==> src/rtl/branch_resolve.sv <==
// Execute-stage branch/jump resolution: taken decision, target, fetch PC register,
// post-redirect squash window and misaligned-target trap hand-off.
module branch_resolve #(
    parameter int                XLEN        = 32,
    parameter logic [XLEN-1:0]   RESET_PC    = 32'h0000_0000,
    parameter logic [XLEN-1:0]   TRAP_VEC    = 32'h0000_0100,
    parameter int                FLUSH_DEPTH = 2
) (
    input  logic            clk_i,
    input  logic            rst_ni,
    input  logic            stall_i,
    input  logic            ex_valid_i,
    input  logic            ex_is_branch_i,
    input  logic            ex_is_jal_i,
    input  logic            ex_is_jalr_i,
    input  logic [2:0]      ex_funct3_i,
    input  logic [XLEN-1:0] ex_pc_i,
    input  logic [XLEN-1:0] ex_imm_i,
    input  logic [XLEN-1:0] ex_rs1_data_i,
    input  logic            br_less_i,
    input  logic            br_equal_i,
    input  logic            trap_ack_i,
    output logic            br_unsigned_o,
    output logic [XLEN-1:0] pc_o,
    output logic [XLEN-1:0] link_o,
    output logic            redirect_o,
    output logic            flush_o,
    output logic            illegal_o,
    output logic            trap_o,
    output logic [XLEN-1:0] trap_addr_o
);

    typedef enum logic [1:0] {
        RUN   = 2'd0,
        FLUSH = 2'd1,
        TRAP  = 2'd2
    } state_t;

    localparam logic [2:0]      FLUSH_INIT = 3'(FLUSH_DEPTH);
    localparam logic [XLEN-1:0] INSN_BYTES = XLEN'(4);

    state_t          state_q, state_d;
    logic [2:0]      cnt_q, cnt_d;
    logic [XLEN-1:0] pc_q, pc_d;
    logic            flush_q, flush_d;
    logic            trap_q, trap_d;
    logic [XLEN-1:0] trap_addr_q, trap_addr_d;

    logic            cond_taken;
    logic            cond_illegal;
    logic            take;
    logic            in_run;
    logic            event_hit;
    logic            misaligned;
    logic [XLEN-1:0] target;
    logic [XLEN-1:0] jalr_sum;

    // Decision datapath: purely combinational, same cycle as the EX inputs.
    always_comb begin
        // NOTE: every always_comb output gets a default first so no path infers a latch.
        cond_taken   = 1'b0;
        cond_illegal = 1'b0;
        unique case (ex_funct3_i)
            3'b000:         cond_taken   = br_equal_i;
            3'b001:         cond_taken   = !br_equal_i;
            3'b100, 3'b110: cond_taken   = br_less_i;
            3'b101, 3'b111: cond_taken   = !br_less_i;
            default:        cond_illegal = 1'b1;
        endcase

        jalr_sum = ex_rs1_data_i + ex_imm_i;
        if (ex_is_jalr_i) begin
            target = {jalr_sum[XLEN-1:1], 1'b0};
        end else begin
            target = ex_pc_i + ex_imm_i;
        end

        in_run     = (state_q == RUN);
        take       = ex_is_jalr_i || ex_is_jal_i || (ex_is_branch_i && cond_taken);
        event_hit  = ex_valid_i && in_run && take;
        misaligned = event_hit && target[1];
    end

    assign br_unsigned_o = ex_funct3_i[1];
    assign link_o        = ex_pc_i + INSN_BYTES;
    assign redirect_o    = event_hit && !misaligned;
    assign illegal_o     = ex_valid_i && in_run && ex_is_branch_i && cond_illegal;

    // Next-state logic for the PC / squash / trap FSM.
    always_comb begin
        state_d     = state_q;
        cnt_d       = cnt_q;
        pc_d        = pc_q;
        flush_d     = flush_q;
        trap_d      = 1'b0;
        trap_addr_d = trap_addr_q;

        unique case (state_q)
            RUN: begin
                if (redirect_o) begin
                    // Redirect wins over fetch back-pressure.
                    pc_d    = target;
                    cnt_d   = FLUSH_INIT;
                    flush_d = 1'b1;
                    state_d = FLUSH;
                end else if (misaligned) begin
                    pc_d        = TRAP_VEC;
                    trap_d      = 1'b1;
                    trap_addr_d = target;
                    flush_d     = 1'b1;
                    state_d     = TRAP;
                end else if (!stall_i) begin
                    pc_d = pc_q + INSN_BYTES;
                end
            end
            FLUSH: begin
                if (!stall_i) begin
                    pc_d = pc_q + INSN_BYTES;
                    if (cnt_q <= 3'd1) begin
                        cnt_d   = 3'd0;
                        flush_d = 1'b0;
                        state_d = RUN;
                    end else begin
                        cnt_d = cnt_q - 3'd1;
                    end
                end
            end
            TRAP: begin
                if (trap_ack_i) begin
                    flush_d = 1'b0;
                    state_d = RUN;
                end
            end
            default: begin
                state_d = RUN;
                flush_d = 1'b0;
                cnt_d   = 3'd0;
            end
        endcase
    end

    always_ff @(posedge clk_i) begin
        // NOTE: sequential state uses non-blocking assignments so all registers update together.
        if (!rst_ni) begin
            state_q     <= RUN;
            cnt_q       <= 3'd0;
            pc_q        <= RESET_PC;
            flush_q     <= 1'b0;
            trap_q      <= 1'b0;
            trap_addr_q <= '0;
        end else begin
            state_q     <= state_d;
            cnt_q       <= cnt_d;
            pc_q        <= pc_d;
            flush_q     <= flush_d;
            trap_q      <= trap_d;
            trap_addr_q <= trap_addr_d;
        end
    end

    assign pc_o        = pc_q;
    assign flush_o     = flush_q;
    assign trap_o      = trap_q;
    assign trap_addr_o = trap_addr_q;

endmodule

==> config.mk <==
export PLATFORM = ihp-sg13g2
export DESIGN_NAME = branch_resolve
export DESIGN_NICKNAME = d
export VERILOG_FILES = /design/src/rtl/branch_resolve.sv
export SDC_FILE = /design/constraint.sdc
export NUM_CORES = 1
export LEC_CHECK = 0
export BUFFER_PORTS_ARGS = -buffer_cell sg13g2_buf_2
export CAP_MARGIN = 20
export CORE_ASPECT_RATIO = 0.5
export CORE_MARGIN = 30
export CORE_UTILIZATION = 62
export CTS_CLUSTER_SIZE = 7
export DETAILED_ROUTE_END_ITERATION = 10
export PLACE_DENSITY = 0.89
export SYNTH_ARGS = -nofsm -noshare
export SYNTH_HDL_FRONTEND = slang
export SYNTH_SLANG_ARGS = --single-unit
export TNS_END_PERCENT = 100
==> constraint.sdc <==
create_clock -name clk_i -period 5.4 [get_ports clk_i]
set_clock_uncertainty 0.05 [all_clocks]
set_input_delay 0.27 -clock clk_i [delete_from_list [all_inputs] [get_ports clk_i]]
set_output_delay 0.27 -clock clk_i [all_outputs]
set_load 0.1 [all_outputs]
==> flow_summary.ini, run 1 <==
[run_status]
outcome = complete, but fails checks
violations = max-fanout violations

[critical_path]
path_cells = buf_2, and4_2, and3_2, and3_2, and2_2, nand4_1, nor2_2, and4_1, and4_1, and4_2, nand3_1, nor2_2, and4_2, nand2_2, xnor2_1, buf_2
cp_common_cell = and4_2
cp-startpoint = ex_pc_i[4]
path_class = primary input to output pin
crit_required_ns = 5.08
arrival_ns = 3.02
r2r-start = pc_o[3]$_SDFFE_PN0P_
cp_num_buf_inv = 2
slowest_delay_ns = 0.25
cp_top_family = simple AND/OR/NAND/NOR gates
cp-start-kind = primary input
worstSetupEndpointType = output pin
cp_max_fo = 8
crit_slowest_cell = and4_1

[synth]
yosys.area.top_type = dfrbpq_1
synth_comb_area_leader = simple AND/OR/NAND/NOR gates
muxShareOfSynthArea = 0.00508
synth_compound_area_frac = 0.221
synth_most_common_cell = o21ai_1
synth_top_flop_cell = dfrbpq_1
ys_seq_elements = 70
synth.area.top_cells = dfrbpq_1 (24%), xnor2_1 (8.3%), o21ai_1 (8.3%), a21oi_1 (7.6%), nor2_1 (6.5%)
yosys.area.top_type_share = 0.240
synth_xor_xnor_area_share = 0.123
yosysWarnings = 1
ys_seq_area_frac = 0.240
syn_area_um2 = 14300
syn_avg_cell_area_um2 = 11.9
synthTopCellsByCount = o21ai_1 (131), nor2_1 (129), a21oi_1 (120)
synthCells = 1197
synth-simple-area-share = 0.307
synth_cell_type_count = 37

[routing]
dr.pass1.iters = 5
wl_per_cell_um = 27.4
drt_iter0_markers = 812
wl_metal3_um = 15700
wl_metal2_um = 20900
ant_nets = 0
wirelength_um = 39700
metal4_length_um = 2950
drc = 0
via_per_inst = 6.33
num_vias = 9165

[grt]
grt_pass1_wl_um = 59700
grt_pass1_vias = 8591
antenna_found_initial = 0
grtUsageTotal = 0.110
gr-total-overflow = 0
grt_max_degree = 17

[cells_and_area]
diodes = 0
syn_to_final_growth_pct = 17.5
drive_gt1_frac = 0.162
final_nets = 1549
layout.cells.non_filler = 1448

[timing]
hold_violations = 0
setup_violations = 0
drv_fanout = 1
fin_crit_ns = 3.34
drv_slew = 0
rsz0062_at_grt = no
tightest_slew_ns = 0.526
holdWs_ns = 0.187
maxSlewHeadroom = 0.790
setup_tns_ns = 0
finalCritPeriodShare = 0.618
fmax_mhz = 300

[clocking]
ctsHtreeMaxLevel = 4
cts_resized = 0
cts_buffer_depth = 2
clk_latency_ns = 0.29
path_clk_slew_ns = 0.03
cts_buffers = 17
cts_num_sinks = 70
ctsRootBufferMaster = buf_8
cts_hold_buf = 0
cts_tree = done
cts_setup_buffers = 0

[placement]
port_buffers = 208
hpwl_um = 33200
dp.cells = 1421
gp_congestion = 0.533

[power_and_ir_drop]
power_mw = 2.14
ir_drop_uv = 1790
cellPowerDensity_nw_per_um2 = 127
p_leak_nw = 462

[floorplanning]
die_area_um2 = 46000
io_pins = 210
die_w_um = 275
floorplan.initialDensity = 0.631
core_area_um2 = 22700
nWellTaps = 0
num_rows = 28
die_h_um = 167

[hold_path]
worstHoldStart = rst_ni
hold_path.class = primary input to flip-flop

[flow_run]
max-cap-violations = 0
metrics by stage:
step	worst slack, ns	instance area [µm²]	utilization
CTS	2.05	16800	0.742
global placement	2.10	16000	0.706
finish	2.06	16800	0.742
detailed placement	2.06	16000	0.706
floorplan	1.96	14800	-
global route	1.88	16800	0.742
registers in the layout (all words and copies together) (netlist names):
name and cells:
trap_o 1, cnt_q 3, state_q 2, flush_o 1, pc_o 31, trap_addr_o 32
metal layers:
layer	up-vias	GRT usage	part of all wire
Metal1	4552	-	-
Metal2	4112	0.295	0.53
Metal3	486	0.155	0.40
Metal4	15	0.00606	0.074
Metal5	-	0	0.0025
tightest hold or removal path: cells and delay by family:
| kind | cells | cell delay, ns |
|---|---|---|
| AOI/OAI and AO/OA | 1 | 0.07 |
| buffers and inverters | 1 | 0.12 |
| and+or+nand+nor | 1 | 0.03 |
area by class of cell:
type,instances,area [µm²]
sequential,70,3430
clock buffer,17,749
clock inverter,10,54.4
timing repair buffer,275,2370
fill,1117,5860
inverter,57,310
multi-input combinational,948,9370
tie,71,515
logic make-up after synthesis:
kind of cell,Yosys count
flip-flops,70
other,2
AO/OA/AOI/OAI,320
multiplexers,4
buffers and inverters,177
AND/OR/NAND/NOR,503
XOR/XNOR,121
cells in the final DEF, fill, tap and decap left out, types with 16 or more instances in the layout:
cell,Yosys,routed
o21ai_1,131,131
dfrbpq_1,70,70
nor3_1,50,50
nand2_1,118,118
a21oi_1,120,120
buf_16,1,16
a221oi_1,22,22
a22oi_1,20,20
or2_1,24,24
and2_1,28,28
inv_1,57,67
buf_2,16,208
xnor2_1,82,82
nand3_1,52,52
nor2b_1,18,18
xor2_1,39,39
buf_1,85,67
nor2_1,129,129
tiehi,1,70
a21o_1,27,27
worst paths after layout:
kind | cells after the start | slack [ns] | end
hold reg to reg | 2 | 0.24 | cnt_q[2]$_SDFFE_PN0P_
hold / removal | 3 | 0.19 | pc_o[10]$_SDFFE_PN0P_
setup / recovery | 16 | 2.06 | link_o[31]
setup reg to reg | 14 | 2.77 | pc_o[31]$_SDFFE_PN0P_
where the power goes:
group | internal (mW) | switching (mW) | total [mW]
Combinational | 0.194 | 0.511 | 0.706
Sequential | 0.768 | 0.0267 | 0.795
Clock | 0.448 | 0.187 | 0.635
Total | 1.41 | 0.725 | 2.14
Power figures use the tool's default switching activity.
==> run 2: changes to the inputs <==
ABC_AREA = 1   (was not set)
CORE_UTILIZATION = 51   (was 62)
PLACE_DENSITY = 0.79   (was 0.89)
clock period = 2.8 ns   (was 5.4 ns; I/O delays follow)
==> run 2 against run 1 <==
The run ends with max-fanout violations, negative setup slack unresolved. Register-to-register slack got worse by 2.9 ns. Largest power group is now combinational cells. Synthesized cell count up 0.84%. Core utilization rose by 7.3 points. Routed wire length is 57% higher. Sequential power is 140% higher. Sequential cell count unchanged. Clock-buffer cell count did not move. Die area rose by 8.4%. Final cell count rose by 34%.
==> flow_summary.ini, run 2 <==
[cells_and_area]
drive_gt1_frac = 0.232
multi_input_area_um2 = 8380
seq_area_um2 = 3430
final_area_um2 = 20200
fin_util = 0.814
final_nets = 2038
diodes = 0
syn_to_final_growth_pct = 53.7
nFillCells = 865
final_cell_mix = buf_1 (414), nand2_1 (238), buf_2 (235)
largest_reg_flops = 32
final_common_cell = buf_1

[clocking]
cts_tree = done
cts_num_sinks = 70
path_clk_slew_ns = 0.03
cts_hold_buf = 0
ctsHtreeMaxLevel = 4
ctsRootBufferMaster = buf_8
cts_buffer_depth = 2
cts_buffers = 17
clk_latency_ns = 0.30

[floorplanning]
die_area_um2 = 49800
nWellTaps = 0
die_w_um = 287
core_area_um2 = 24800
num_rows = 29
io_pins = 210
die_h_um = 174
floorplan.initialDensity = 0.530

[routing]
wl_metal2_um = 25600
via_per_inst = 6.59
num_vias = 12764
wl_per_cell_um = 32.1
dr.pass1.iters = 7
wl_metal3_um = 20800
wirelength_um = 62100
drt_iter0_markers = 1807
ant_nets = 0
drc = 0
metal4_length_um = 15000

[synth]
synthCells = 1207
yosys.area.top_type_share = 0.261
syn_area_um2 = 13200
synth_cell_type_count = 33
syn_avg_cell_area_um2 = 10.9
synth.area.top_cells = dfrbpq_1 (26%), nand2_1 (16%), inv_1 (8.9%), a21oi_1 (7.7%), nand3_1 (4.8%)
synthTopCellsByCount = nand2_1 (283), inv_1 (215), a21oi_1 (111)
ys_seq_elements = 70
synth_most_common_cell = nand2_1
synth_top_flop_cell = dfrbpq_1
yosysWarnings = 1
ys_seq_area_frac = 0.261
yosys.area.top_type = dfrbpq_1

[critical_path]
slowest_delay_ns = 0.19
arrival_ns = 3.90
cp_common_cell = nand3_1
cp-start-kind = primary input
crit_required_ns = 2.93
cp_top_family = simple AND/OR/NAND/NOR gates
path_class = primary input to flip-flop
crit_slowest_cell = nand3_1
worstSetupEndpointType = flip-flop
cp_max_fo = 2
cp_num_buf_inv = 2

[timing]
rsz0062_at_grt = yes
fmax_mhz = 265
maxSlewHeadroom = 0.841
fin_crit_ns = 3.78
setup_tns_ns = -19.57
hold_violations = 0
finalCritPeriodShare = 1.35
setup_violations = 47
drv_slew = 0
tightest_slew_ns = 0.398
fin_ws_ns = -0.978
drv_fanout = 1

[run_status]
outcome = complete, but fails checks
violations = max-fanout violations, negative setup slack

[hold_path]
hold_path.class = primary input to flip-flop

[power_and_ir_drop]
ir_drop_uv = 9030
p_leak_nw = 487
cellPowerDensity_nw_per_um2 = 305
power_mw = 6.16

[flow_run]
max-cap-violations = 0

[grt]
antenna_found_initial = 0
grt_pass1_wl_um = 81300
grt_max_degree = 17
gr-total-overflow = 0
grtUsageTotal = 0.141
grt_pass1_vias = 11440

[placement]
port_buffers = 208
gp_congestion = 0.532
hpwl_um = 32500
place_area_um2 = 16600
[run 2: stage by stage]
stage | worst slack, ns | instances | hold slack [ns]
global route | -1.10 | 1937 | 0.0255
CTS | -0.143 | 1950 | 0.0119
finish | -0.978 | 1937 | 0.0426
detailed placement | -0.557 | 1627 | 0.214
floorplan | -0.278 | 1276 | 0.200
global placement | -0.394 | 1627 | 0.215
[run 2: tightest hold or removal path, cell delays in order]
cell      delay [ns]
buf_2           0.05
nand3b_1        0.08
a21oi_1         0.07
[run 2: layer usage]
metal,share of wire,global-route usage,vias to the layer above
Metal3,0.33,0.176,1628
Metal4,0.24,0.0733,207
Metal2,0.41,0.338,5671
Metal5,0.012,0,-
Metal1,-,-,5258
[run 2: cell type report]
type                       instances  share of cell area
timing repair buffer             673               0.290
multi-input combinational        877               0.414
sequential                        70               0.170
clock inverter                    10             0.00269
inverter                         219              0.0612
clock buffer                      17              0.0371
tie                               71              0.0255
[run 2: final timing paths]
check | startpoint | end | slack, ns | depth (start not counted)
worst max-delay path | ex_rs1_data_i[1] | trap_addr_o[30]$_SDFFE_PN0P_ | -0.98 | 38
worst min-delay path | trap_ack_i | state_q[1]$_SDFFE_PN0P_ | 0.04 | 3
worst max register to register | pc_o[2]$_SDFFE_PN0P_ | pc_o[27]$_SDFFE_PN0P_ | -0.15 | 20
worst min register to register | cnt_q[2]$_SDFFE_PN0P_ | cnt_q[2]$_SDFFE_PN0P_ | 0.22 | 2
[run 2: kinds of logic after synthesis]
family                    synth area share
buffers and inverters                0.127
other                              0.00110
xor gates and xnor gates            0.0474
AOI/OAI and AO/OA                    0.150
DFF                                  0.261
and+or+nand+nor                      0.414
[run 2: power breakdown]
part,total (mW),internal [mW],switching (mW)
logic,2.98,0.763,2.21
clock network,1.27,0.866,0.405
registers,1.92,1.75,0.163
[run 2: timing repair]
action / CTS / global route
pin swaps: 36 / 58
endpoints found under the setup margin: 16 / 47
setup buffers: 296 / 150
resized for setup: 40 / 117
